==> src/rtl/mem_port_arbiter_pkg.sv <==
// Shared definitions for the pipeline memory blocks: word width, zero word and
// the arbiter state encoding.
package mem_port_arbiter_pkg;

    localparam int WORD_W = 32;
    localparam logic [WORD_W-1:0] ZERO_WORD = '0;

    typedef enum logic [1:0] {
        ST_IDLE    = 2'd0,
        ST_IF_BUSY = 2'd1,
        ST_DM_BUSY = 2'd2
    } arb_state_t;

endpackage

==> src/rtl/mem_arb_starve_cnt.sv <==
// Counts consecutive data grants made while fetch is waiting; any fetch grant
// clears the count. at_limit tells the arbiter to let fetch through next.
module mem_arb_starve_cnt #(
    parameter int unsigned LIMIT = 4
) (
    input  logic clk,
    input  logic rst,
    input  logic data_grant,
    input  logic fetch_grant,
    input  logic if_req,
    output logic at_limit
);

    localparam logic [3:0] LIMIT_CNT = 4'(LIMIT);

    logic [3:0] count;

    // Saturating guard keeps the count meaningful even if LIMIT is never reached.
    always_ff @(posedge clk or posedge rst) begin
        if (rst) begin
            count <= 4'd0;
        end else if (fetch_grant) begin
            count <= 4'd0;
        end else if (data_grant && if_req && count != 4'hF) begin
            count <= count + 4'd1;
        end
    end

    assign at_limit = (count == LIMIT_CNT);

endmodule

==> src/rtl/mem_port_arbiter.sv <==
// Single-port memory arbiter shared by instruction fetch and the MEM stage.
// Optional fetch anti-starvation guard: define MEM_ARB_STARVE_GUARD_EN.
module mem_port_arbiter
    import mem_port_arbiter_pkg::*;
#(
    parameter int unsigned STARVE_LIMIT = 4
) (
    input  logic              clk,
    input  logic              rst,
    input  logic              if_req,
    input  logic [WORD_W-1:0] if_addr,
    output logic [WORD_W-1:0] if_rdata,
    output logic              if_valid,
    input  logic              dm_req,
    input  logic              dm_we,
    input  logic [WORD_W-1:0] dm_addr,
    input  logic [WORD_W-1:0] dm_wdata,
    output logic [WORD_W-1:0] dm_rdata,
    output logic              dm_valid,
    output logic              mem_req,
    output logic              mem_we,
    output logic [WORD_W-1:0] mem_addr,
    output logic [WORD_W-1:0] mem_wdata,
    input  logic [WORD_W-1:0] mem_rdata,
    input  logic              mem_ready,
    output logic              stall_if,
    output logic              stall_mem,
    output logic              busy
);

    if (STARVE_LIMIT < 1 || STARVE_LIMIT > 15) begin : g_limit_range
        $error("mem_port_arbiter: STARVE_LIMIT must be within 1..15");
    end

    arb_state_t state;
    logic       grant_data;
    logic       grant_fetch;
    logic       fetch_first;

`ifdef MEM_ARB_STARVE_GUARD_EN
    logic at_limit;

    mem_arb_starve_cnt #(
        .LIMIT(STARVE_LIMIT)
    ) u_starve_cnt (
        .clk        (clk),
        .rst        (rst),
        .data_grant (grant_data),
        .fetch_grant(grant_fetch),
        .if_req     (if_req),
        .at_limit   (at_limit)
    );

    assign fetch_first = at_limit;
`else
    assign fetch_first = 1'b0;
`endif

    // Data wins a tie unless fetch has been starved for too long.
    always_comb begin
        grant_data  = 1'b0;
        grant_fetch = 1'b0;
        if (state == ST_IDLE) begin
            if (dm_req && !(if_req && fetch_first)) begin
                grant_data = 1'b1;
            end else if (if_req) begin
                grant_fetch = 1'b1;
            end
        end
    end

    always_ff @(posedge clk or posedge rst) begin
        if (rst) begin
            state     <= ST_IDLE;
            mem_req   <= 1'b0;
            mem_we    <= 1'b0;
            mem_addr  <= ZERO_WORD;
            mem_wdata <= ZERO_WORD;
            if_rdata  <= ZERO_WORD;
            dm_rdata  <= ZERO_WORD;
            if_valid  <= 1'b0;
            dm_valid  <= 1'b0;
        end else begin
            if_valid <= 1'b0;
            dm_valid <= 1'b0;
            case (state)
                ST_IDLE: begin
                    if (grant_data) begin
                        state     <= ST_DM_BUSY;
                        mem_req   <= 1'b1;
                        mem_we    <= dm_we;
                        mem_addr  <= dm_addr;
                        mem_wdata <= dm_wdata;
                    end else if (grant_fetch) begin
                        state     <= ST_IF_BUSY;
                        mem_req   <= 1'b1;
                        mem_we    <= 1'b0;
                        mem_addr  <= if_addr;
                        mem_wdata <= ZERO_WORD;
                    end
                end
                ST_IF_BUSY: begin
                    if (mem_ready) begin
                        state    <= ST_IDLE;
                        mem_req  <= 1'b0;
                        if_rdata <= mem_rdata;
                        if_valid <= 1'b1;
                    end
                end
                ST_DM_BUSY: begin
                    if (mem_ready) begin
                        state    <= ST_IDLE;
                        mem_req  <= 1'b0;
                        dm_valid <= 1'b1;
                        if (!mem_we) begin
                            dm_rdata <= mem_rdata;
                        end
                    end
                end
                default: begin
                    state   <= ST_IDLE;
                    mem_req <= 1'b0;
                end
            endcase
        end
    end

    // A requester may advance in the very cycle its access completes.
    assign stall_mem = dm_req && !(state == ST_DM_BUSY && mem_ready);
    assign stall_if  = (if_req && !(state == ST_IF_BUSY && mem_ready)) || stall_mem;
    assign busy      = (state != ST_IDLE);

endmodule

==> config.mk <==
export PLATFORM = ihp-sg13g2
export DESIGN_NAME = mem_port_arbiter
export DESIGN_NICKNAME = d
export VERILOG_FILES = /design/src/rtl/mem_port_arbiter_pkg.sv /design/src/rtl/mem_arb_starve_cnt.sv /design/src/rtl/mem_port_arbiter.sv
export SDC_FILE = /design/constraint.sdc
export NUM_CORES = 1
export LEC_CHECK = 0
export ABC_AREA = 1
export BUFFER_PORTS_ARGS = -buffer_cell sg13g2_buf_2
export CORE_MARGIN = 25
export CORE_UTILIZATION = 25
export CTS_CLUSTER_SIZE = 4
export DETAILED_ROUTE_END_ITERATION = 16
export SLEW_MARGIN = 20
export SYNTH_ARGS = -nofsm -noshare
export SYNTH_HDL_FRONTEND = slang
export SYNTH_SLANG_ARGS = --single-unit
export TNS_END_PERCENT = 5
==> constraint.sdc <==
create_clock -name clk -period 4.15 [get_ports clk]
set_clock_uncertainty 0.2 [all_clocks]
set_input_delay 0.6225 -clock clk [delete_from_list [all_inputs] [get_ports clk]]
set_output_delay 0.6225 -clock clk [all_outputs]
set_load 0.1 [all_outputs]
# --- Yosys cells after proc, flatten, opt, wreduce, memory -nomap -nowiden ---
# Index checks and enable logic that the tools add are counted.
word_totals:
  regBits: 134
op_classes:
  n_reduce_logical: 15
  bitwise_logic: 1
  n_eq_ne: 4
  mux: 22
op_table:
  columns: ["cell", "count"]
  rows:
  - ["$mux W32", 4]
  - ["$mux W1", 13]
  - ["$mux W2", 3]
  - ["$reduce_and A2 Y1", 3]
  - ["$logic_and A1 B1 Y1", 4]
  - ["$pmux W2 S2", 1]
  - ["$reduce_bool A2 Y1", 2]
  - ["$ne A3 B3 Y1 const B", 1]
  - ["$reduce_and A3 Y1", 1]
  - ["$eq A2 B1 Y1 const B", 1]
  - ["$eq A2 B2 Y1 const B", 1]
  - ["$logic_not A1 Y1", 2]
  - ["$logic_not A2 Y1", 1]
  - ["$ne A2 B1 Y1 const B", 1]
  - ["$pmux W1 S2", 1]
  - ["$reduce_or A2 Y1", 1]
  - ["$logic_or A1 B1 Y1", 1]
  - ["$not A1 Y1", 1]

# --- Logic depth before layout (Yosys ltp) ---
# Gate-level depths: netlist of run 1.
depth:
  depth_word: 6
  depth_mapped: 9
  ltp_nobuf: 6

# --- Worst setup path before layout of run 1 ---
# Ideal clock, no wire load.
synth_timing:
  path_type: "input -> output"
  startpoint: "in mem_ready"
  endpoint: "out stall_if"
  path_slack_ps: 1700
  path_stages: 5
  t_arrival_ps: 1627
  cell_sequence: "nand2_2 > nor2_2 > buf_8 > buf_2 > o21ai_1"
synth_between:
  elab_chain_len: 4
synth_lines:
  columns: ["element", "line", "rtl"]
  rows:
  - ["start: declaration", "mem_port_arbiter.sv:25", "input logic mem_ready,"]
  - ["$logic_and A1 B1 Y1, on equally long branches", "mem_port_arbiter.sv:130, mem_port_arbiter.sv:129", null]
  - ["$logic_not A1 Y1, on equally long branches", "mem_port_arbiter.sv:130, mem_port_arbiter.sv:129", null]
  - ["$logic_and A1 B1 Y1, on equally long branches", "mem_port_arbiter.sv:130, mem_port_arbiter.sv:129", null]
  - ["$logic_or A1 B1 Y1 *", "mem_port_arbiter.sv:130", "assign stall_if = (if_req && !(state == ST_IF_BUSY && mem_ready)) || stall_mem;"]
  - ["end: declaration", "mem_port_arbiter.sv:26", "output logic stall_if,"]
# Every way passes the cells marked *; elsewhere a longest branch is shown, timed or not.

# --- Final worst setup path of run 1 ---
# Same ends and word-level chain as after synthesis.

==> metrics.txt, run 1 <==
status=finished with violations; violations in the final reports=max-fanout violations; sequential cell area fraction in the yosys report=0.569; All-Layer GR Usage=0.0593; post-CTS clock slew at the launch and capture registers of the worst setup and hold paths=roughly 20 ps; die boundary width=265 um; Critical Setup Path Class=input pin to output port; cell count after placement=approximately 990; total of hold buffers inserted after clock tree synthesis=0; antenna viol nets, final=0; unrepaired setup endpoints after global routing=no; Core ar.=0.0453 mm^2; slew margin rel.=0.895; share of post-route cells with drive strength above 1=0.386; TritonCTS sink count=134; combinational power share=0.427; via count of the first global-routing pass=approximately 5800; Power Dens Cells=around 500 mW/mm^2; total overflow reported by the global router=0; vias per cell=between 5 and 6; last weighted congestion value of the routability-driven placer=about 0.56; final routed DRC violation total=0; Port Buffers=~270; power consumption=between 7 and 8 mW; Synthesized Nets=819; CTS tree=built; average wire per standard cell=a little over 30 um; fraction of the cycle the final worst path needs=0.495; netlist area before placement=approximately 0.012 mm^2; fin cells=1043; # H-tree levels=5; initial cell density of the core=0.254; die area=about 0.070 mm^2; post-route worst hold slack=approximately 85 ps; I/O pins=269; area share of the largest cell type after synthesis=0.569; minimum clock period after layout=between 2000 and 2500 ps; cts repair resizes=0; Pint=approximately 4.3 mW; number of fillers in the final layout=2968; dominant cell type by area after synthesis=sg13g2_dfrbpq_1; kind of end point of the critical path=output port; cell at the root of the clock tree=sg13g2_buf_8; Max IR drop VDD=6.49 mV; number of antenna repair diodes=0; detailed-placement wirelength estimate=26.5 mm; standard-cell row count=56; Peak Freq=between 400 and 500 MHz; number of antenna violations at the first check in global routing=0; Final Slew Violations=0; post-synthesis instance total=between 600 and 700; Worst-Margin Slew=264 ps; fraction of power spent switching nets=0.438; maximum number of pins on one net before global-route repair=17; Most used DFF post-synth=sg13g2_dfrbpq_1; Critical Path Fanout Max=8; setup fix buffers added after clock tree synthesis=0; startpoint type of the worst setup path=input pin; Yosys warnings=1; leading cell types by total area after synthesis=sg13g2_dfrbpq_1 57%, sg13g2_nand2_1 11%, sg13g2_nand2_2 6.0%; tapcells inserted=0; Post-Syn Area per Cell=approximately 17 um^2; Arr. time, crit path=1230 ps; CTS Buf Count=just under 50; number of hold violations in the final report=0; post-synthesis to final-layout area growth=33.0%; max-fanout violation count=1; #FFs+latches synth=roughly 130; count of vias placed by the detailed router=5468; part of the power in the clock network=0.212; detailed-route wire length=31.8 mm; clock latency on the worst-skew pair=360 ps; Die Y-Extent=roughly 260 um; number of nets at the end of the flow=between 1000 and 1500; leading cell type by number of instances after synthesis=sg13g2_nand2_1; DRC marker count from the first detailed-route iteration=around 280; class of the worst hold path=register to register; number of detailed-routing iterations run before antenna repair=7; WP data required=about 3300 ps; Distinct cells, synth=20; net switching power of the design=~3.4 mW; Leak Pwr=between 1500 and 2000 nW; largest buffer count on any clock path=3; setup_tns=0 ps; Register-to-Register Setup Slack=approximately 2500 ps; reported max-cap violation count=0; commonest cells in the netlist=172 x sg13g2_nand2_1, 134 x sg13g2_dfrbpq_1, 70 x sg13g2_inv_1; Final setup viols=0; global-route wire length before repair=around 46 mm; sequential share of power=0.361
## power by group through the flow
stage / registers (mW) / logic (mW) / clock network (mW)
finish: 2.77 / 3.27 / 1.63
global route: 2.82 / 3.44 / 1.72
CTS: 2.78 / 3.32 / 1.65
detailed placement: 2.79 / 3.32 / 0
global placement: 2.78 / 3.30 / 0
floorplan: 4.72 / 0.686 / 0
## final cells by class
class | instances | area, um^2 | area share
repair buffers | 343 | 2980 | 0.194
clock buffers | 49 | 1500 | 0.0980
clock inverters | 6 | 32.7 | 0.00213
flip-flops and latches | 134 | 6560 | 0.428
inverters | 73 | 406 | 0.0265
multi-input cells | 438 | 3860 | 0.252
## per-stage QoR
step                      setup WS [ps]  utilization  area, um^2
after floorplan                     831            -       11500
after global placement             1940        0.305       13800
after detailed placement           1930        0.305       13800
after CTS                          2070        0.339       15300
after global routing               2030        0.339       15300
final                              2100        0.339       15300
## final timing paths
| path | end | startpoint | cells after the start |
|---|---|---|---|
| min in group asynchronous | mem_addr[21] | rst | 2 |
| max in group asynchronous | if_rdata[3] | rst | 6 |
| worst min register to register | dm_rdata[22] | dm_rdata[22] | 2 |
| worst max-delay path | stall_if | mem_ready | 5 |
| worst min-delay path | dm_rdata[22] | dm_rdata[22] | 2 |
| worst max register to register | dm_rdata[8] | state[1] | 8 |
## critical path, cell delays in order
cell and delay [ps]:
sg13g2_buf_2 70, sg13g2_nand2_2 60, sg13g2_nor2_2 160, sg13g2_o21ai_1 90
sg13g2_buf_2 210
## registers in the layout, indices dropped and copies added (netlist names)
| register | flops |
|---|---|
| dm_rdata | 32 |
| mem_req | 1 |
| mem_we | 1 |
| if_valid | 1 |
| dm_valid | 1 |
| if_rdata | 32 |
| mem_addr | 32 |
| mem_wdata | 32 |
| state | 2 |
## layout by cell type, fill, tap and decap left out, types with 2 or more instances in the layout
cell type        Yosys  final
sg13g2_nand2b_1     55     55
sg13g2_buf_16        3     16
sg13g2_nand2b_2     10     10
sg13g2_buf_2         8    268
sg13g2_nand2_1     172    172
sg13g2_inv_2         2      2
sg13g2_dfrbpq_1    134    134
sg13g2_buf_1         5     75
sg13g2_inv_1        70     76
sg13g2_nor2b_1      25     25
sg13g2_nand3_1      35     35
sg13g2_o21ai_1      66     66
sg13g2_nor2_2        2      2
sg13g2_buf_8        12     33
sg13g2_nor2b_2       7      7
sg13g2_nand2_2      64     64
## kinds of logic after synthesis
kind of cell / Yosys count / synth area share
buffers and inverters: 113 / 0.0961
AO/OA/AOI/OAI: 67 / 0.0527
flip-flops: 134 / 0.569
AND/OR/NAND/NOR: 371 / 0.282
## metal layers
metal,wire [um],vias up,GRT usage
Metal3,13300,64,0.0891
Metal1,-,2927,-
Metal2,17900,2477,0.153
Metal4,667,0,0.00174
Metal5,0,-,0
(Power assumes the default switching activity.)
==> run 2: changes to the inputs <==
clock period = 1.86 ns   (was 4.15 ns; I/O delays follow)
==> run 2 against run 1 <==
  * The flow finishes with violations (negative hold slack, max-fanout violations)
  * Core utilization increased by 4.5 points
  * Worst setup slack got worse by 2000 ps
  * Non-clock buffer count increased by 129
  * Sequential share of layout area decreased by 5.0 points
  * Register-to-register slack got worse by 2300 ps
  * Clock power increased by 130%
  * Combinational power increased by 130%
  * Critical path depth increased by 1
  * Global-route usage increased by 0.52 points
  * First-iteration DRC count increased by 86%
  * Die area unchanged
  * Via count increased by 12%
  * Highest routed layer unchanged
==> metrics.txt, run 2 (same netlist as run 1, synthesis figures left out) <==
total overflow reported by the global router=0; Critical Path Fanout Max=5; die area=roughly 0.07 mm^2; TritonCTS sink count=~130; global-route wire length before repair=49.9 mm; die boundary width=roughly 260 um; clock latency on the worst-skew pair=around 370 ps; Peak Freq=around 560 MHz; number of hold violations in the final report=1; Metal3 wirelength from detailed routing=~14 mm; unrepaired setup endpoints after global routing=yes; slew margin rel.=0.878; Final setup viols=0; maximum number of pins on one net before global-route repair=17; Metal4 WL post-DR=approximately 1.2 mm; I/O pins=between 200 and 300; violations in the final reports=negative hold slack, max-fanout violations; fraction of the cycle the final worst path needs=0.966; WP data required=~1400 ps; detailed-route wire length=34.5 mm; count of vias placed by the detailed router=6149; average wire per standard cell=29.4 um; via count of the first global-routing pass=6491; final critical-path setup slack=approximately 64 ps; detailed-placement wirelength estimate=between 20 and 30 mm; last weighted congestion value of the routability-driven placer=about 0.57; CTS tree=built; class of the worst hold path=input pin to asynchronous set/reset pin; Worst-Margin Slew=306 ps; cell at the root of the clock tree=sg13g2_buf_8; post-route worst hold slack=-1.29 ps; tapcells inserted=0; antenna viol nets, final=0; # H-tree levels=5; initial cell density of the core=0.254; max-fanout violation count=1; cell breakdown of the critical path=dlygate4sd3_1, buf_2, nand2_2, nor2_2, o21ai_1, buf_16; Arr. time, crit path=between 1000 and 1500 ps; standard-cell row count=56; startpoint type of the worst setup path=input pin; DRC marker count from the first detailed-route iteration=524; Metal2 Routed Length=just under 20 mm; CTS Buf Count=49; reported max-cap violation count=0; Max stage delay on crit path=about 380 ps; Die Y-Extent=~260 um; Post-Place Worst Slack=just over 300 ps; share of post-route cells with drive strength above 1=0.352; minimum clock period after layout=roughly 1800 ps; vias per cell=around 5.2; Port Buffers=approximately 270; CP max stage cell=sg13g2_dlygate4sd3_1; post-CTS clock slew at the launch and capture registers of the worst setup and hold paths=roughly 20 ps; All-Layer GR Usage=0.0645; Register-to-Register Setup Slack=200 ps; Power Dens Cells=slightly above 1000 mW/mm^2; status=finished with violations; Critical Setup Path Class=input pin to output port; Max IR drop VDD=42.1 mV; number of nets at the end of the flow=between 1000 and 1500; largest buffer count on any clock path=3; post-synthesis to final-layout area growth=50.6%; number of antenna violations at the first check in global routing=0; Final Slew Violations=0; number of detailed-routing iterations run before antenna repair=4; final routed DRC violation total=0; Core ar.=~0.045 mm^2; number of antenna repair diodes=0; power consumption=~17 mW; Leak Pwr=roughly 1900 nW; kind of end point of the critical path=output port; most frequent standard cell in the layout excluding fill and tap cells=sg13g2_buf_2; most frequent cells in the layout=274 x sg13g2_buf_2, 172 x sg13g2_nand2_1, 134 x sg13g2_dfrbpq_1, 110 x sg13g2_dlygate4sd3_1, 86 x sg13g2_buf_1
## run 2: what timing repair did
item	4_1_cts	5_1_grt
hold endpoints to repair	132	0
setup endpoints to repair	0	3
hold buffers	110	0
setup buffers	0	2
resized for setup	0	1
## run 2: final cells by class
| class | instances | area, um^2 |
|---|---|---|
| Inverter | 73 | 408 |
| Multi-Input combinational cell | 438 | 3860 |
| Clock buffer | 49 | 1500 |
| Fill cell | 2794 | 28000 |
| Sequential cell | 134 | 6560 |
| Timing Repair Buffer | 472 | 5000 |
| Clock inverter | 6 | 32.7 |
## run 2: critical path, delay by kind of cell
kind,cells,cell delay (ps)
buffers and inverters,3,650
AO/OA/AOI/OAI,1,270
AND/OR/NAND/NOR,2,100
## run 2: power breakdown
| group | switching (mW) | internal, mW |
|---|---|---|
| clock network | 1.12 | 2.56 |
| logic | 6.03 | 1.57 |
| registers | 0.477 | 5.70 |
## run 2: worst paths after layout
| kind | startpoint | endpoint | cells after the start |
|---|---|---|---|
| max | mem_ready | stall_if | 6 |
| min | rst | mem_addr[25] | 2 |
| max reg2reg | state[0] | mem_addr[12] | 8 |
| min reg2reg | dm_rdata[19] | dm_rdata[19] | 2 |
| max in group asynchronous | rst | dm_rdata[6] | 4 |
| min in group clk | dm_addr[31] | mem_addr[31] | 5 |
## run 2: through the flow
step / utilization / setup TNS (ps) / instances / instance area, um^2 / hold WS [ps]
floorplan: - / 0 / 685 / 11500 / 114
global placement: 0.309 / 0 / 1005 / 14000 / 77.2
detailed placement: 0.309 / 0 / 1005 / 14000 / 78.0
CTS: 0.383 / 0 / 1170 / 17300 / 2.64
global route: 0.383 / -18.4 / 1172 / 17400 / 1.25
finish: 0.383 / 0 / 1172 / 17400 / -1.29
## run 2: metal layers
metal,vias to the layer above,global-route usage,share of wire
Metal1,3171,-,-
Metal3,147,0.0924,0.40
Metal5,-,0,0
Metal4,0,0.00168,0.036
Metal2,2831,0.173,0.57
==> run 3: changes to the inputs <==
PLACE_DENSITY = 0.56   (was default)
==> run 3 against run 2 <==
  * The run ends with max-fanout violations unresolved
  * First-iteration DRC count shrank 43%
  * Sequential power is essentially flat
  * Clock-buffer cell count is the same
  * Final cell count shrank 0.43%
  * Wire length shrank 2.9%
  * Largest cell class unchanged
  * Largest power group unchanged
==> metrics.txt, run 3 (same netlist as run 1, synthesis figures left out) <==
status=finished with violations; violations in the final reports=max-fanout violations; die area=around 0.07 mm^2; via count of the first global-routing pass=approximately 6400; post-synthesis to final-layout area growth=50.3%; Worst-Margin Slew=around 250 ps; Metal2 Routed Length=roughly 20 mm; cell at the root of the clock tree=sg13g2_buf_8; final routed DRC violation total=0; number of antenna violations at the first check in global routing=0; initial cell density of the core=0.254; reported max-cap violation count=0; Power Dens Cells=1000 mW/mm^2; final std cell area, no fill=0.0173 mm^2; Register-to-Register Setup Slack=roughly 130 ps; Core ar.=around 0.045 mm^2; Metal3 wirelength from detailed routing=about 14 mm; Leak Pwr=about 1900 nW; # H-tree levels=5; number of antenna repair diodes=0; area of placed instances=0.0140 mm^2; Critical Setup Path Class=input pin to register; last weighted congestion value of the routability-driven placer=~0.57; unrepaired setup endpoints after global routing=no; setup fix buffers added after clock tree synthesis=0; average wire per standard cell=around 29 um; Critical Path Fanout Max=7; slew margin rel.=0.900; vias per cell=5.12; TritonCTS sink count=134; I/O pins=approximately 270; Crit Reg-Reg Startpoint=state[0]; total overflow reported by the global router=0; tapcells inserted=0; number of hold violations in the final report=0; Metal4 WL post-DR=around 270 um; number of nets at the end of the flow=1297; Final Slew Violations=0; post-route worst hold slack=between 15 and 20 ps; post-CTS clock slew at the launch and capture registers of the worst setup and hold paths=30 ps; class of the worst hold path=input pin to asynchronous set/reset pin; CTS Buf Count=49; power consumption=17.4 mW; Post-Place Worst Slack=about 300 ps; die boundary width=approximately 260 um; maximum number of pins on one net before global-route repair=17; number of detailed-routing iterations run before antenna repair=4; most frequent cells in the layout=278 x sg13g2_buf_2, 172 x sg13g2_nand2_1, 134 x sg13g2_dfrbpq_1, 111 x sg13g2_dlygate4sd3_1, 75 x sg13g2_inv_1; WP data required=1910 ps; Die Y-Extent=roughly 260 um; Max IR drop VDD=about 12 mV; Peak Freq=565 MHz; most frequent standard cell in the layout excluding fill and tap cells=sg13g2_buf_2; detailed-placement wirelength estimate=26.3 mm; standard-cell row count=56; clock latency on the worst-skew pair=approximately 360 ps; count of vias placed by the detailed router=about 6000; Reg-to-Reg End=mem_addr[16]; final critical-path setup slack=~90 ps; share of post-route cells with drive strength above 1=0.358; startpoint type of the worst setup path=input pin; All-Layer GR Usage=0.0627; r2r worst-path depth=8; setup_tns=0 ps; Final setup viols=0; global-route wire length before repair=around 50 mm; cell count after placement=approximately 1000; CTS tree=built; detailed-route wire length=33.5 mm; Arr. time, crit path=~1800 ps; Port Buffers=about 270; max-fanout violation count=1; post-layout util=0.383; DRC marker count from the first detailed-route iteration=about 300; fin cells=1167; fraction of the cycle the final worst path needs=0.951; minimum clock period after layout=1770 ps; number of fillers in the final layout=~2800; largest buffer count on any clock path=3; kind of end point of the critical path=register; antenna viol nets, final=0
-- run 3: layer usage --
metal,track usage,share of wire
Metal3,0.0943,0.41
Metal2,0.164,0.58
Metal4,0,0.0082
Metal5,0,0
-- run 3: worst max path at each step --
stage                     startpoint            to  cells past startpoint
after floorplan                  rst   dm_rdata[0]                      1
after global placement     mem_ready  dm_rdata[29]                      8
after detailed placement   mem_ready  dm_rdata[27]                      8
after CTS                  mem_ready      stall_if                      6
after global routing          dm_req  mem_addr[10]                     11
final                         dm_req  mem_addr[10]                     11
-- run 3: area by class of cell --
cell class | count | area (um^2) | area share
timing repair buffer | 467 | 4970 | 0.287
clock buffer | 49 | 1500 | 0.0868
inverter | 73 | 408 | 0.0235
clock inverter | 6 | 32.7 | 0.00188
sequential | 134 | 6560 | 0.379
multi-input combinational | 438 | 3860 | 0.223
-- run 3: critical path, stage by stage --
cell	delay, ps
sg13g2_dlygate4sd3_1	350
sg13g2_buf_2	140
sg13g2_inv_4	60
sg13g2_nand2_1	50
sg13g2_nand2_2	80
sg13g2_buf_1	130
sg13g2_buf_1	150
sg13g2_nor2b_1	80
sg13g2_nand2_1	60
sg13g2_dlygate4sd3_1	390
sg13g2_nand2_1	30
-- run 3: power breakdown --
part	internal (mW)	switching, mW
clock network	2.56	1.10
registers	5.70	0.457
logic	1.56	5.98
-- run 3: what timing repair did --
action	in CTS	in global routing
resized for setup	0	3
endpoints found under the setup margin	0	3
hold buffers	110	1
endpoints found under the hold margin	131	1
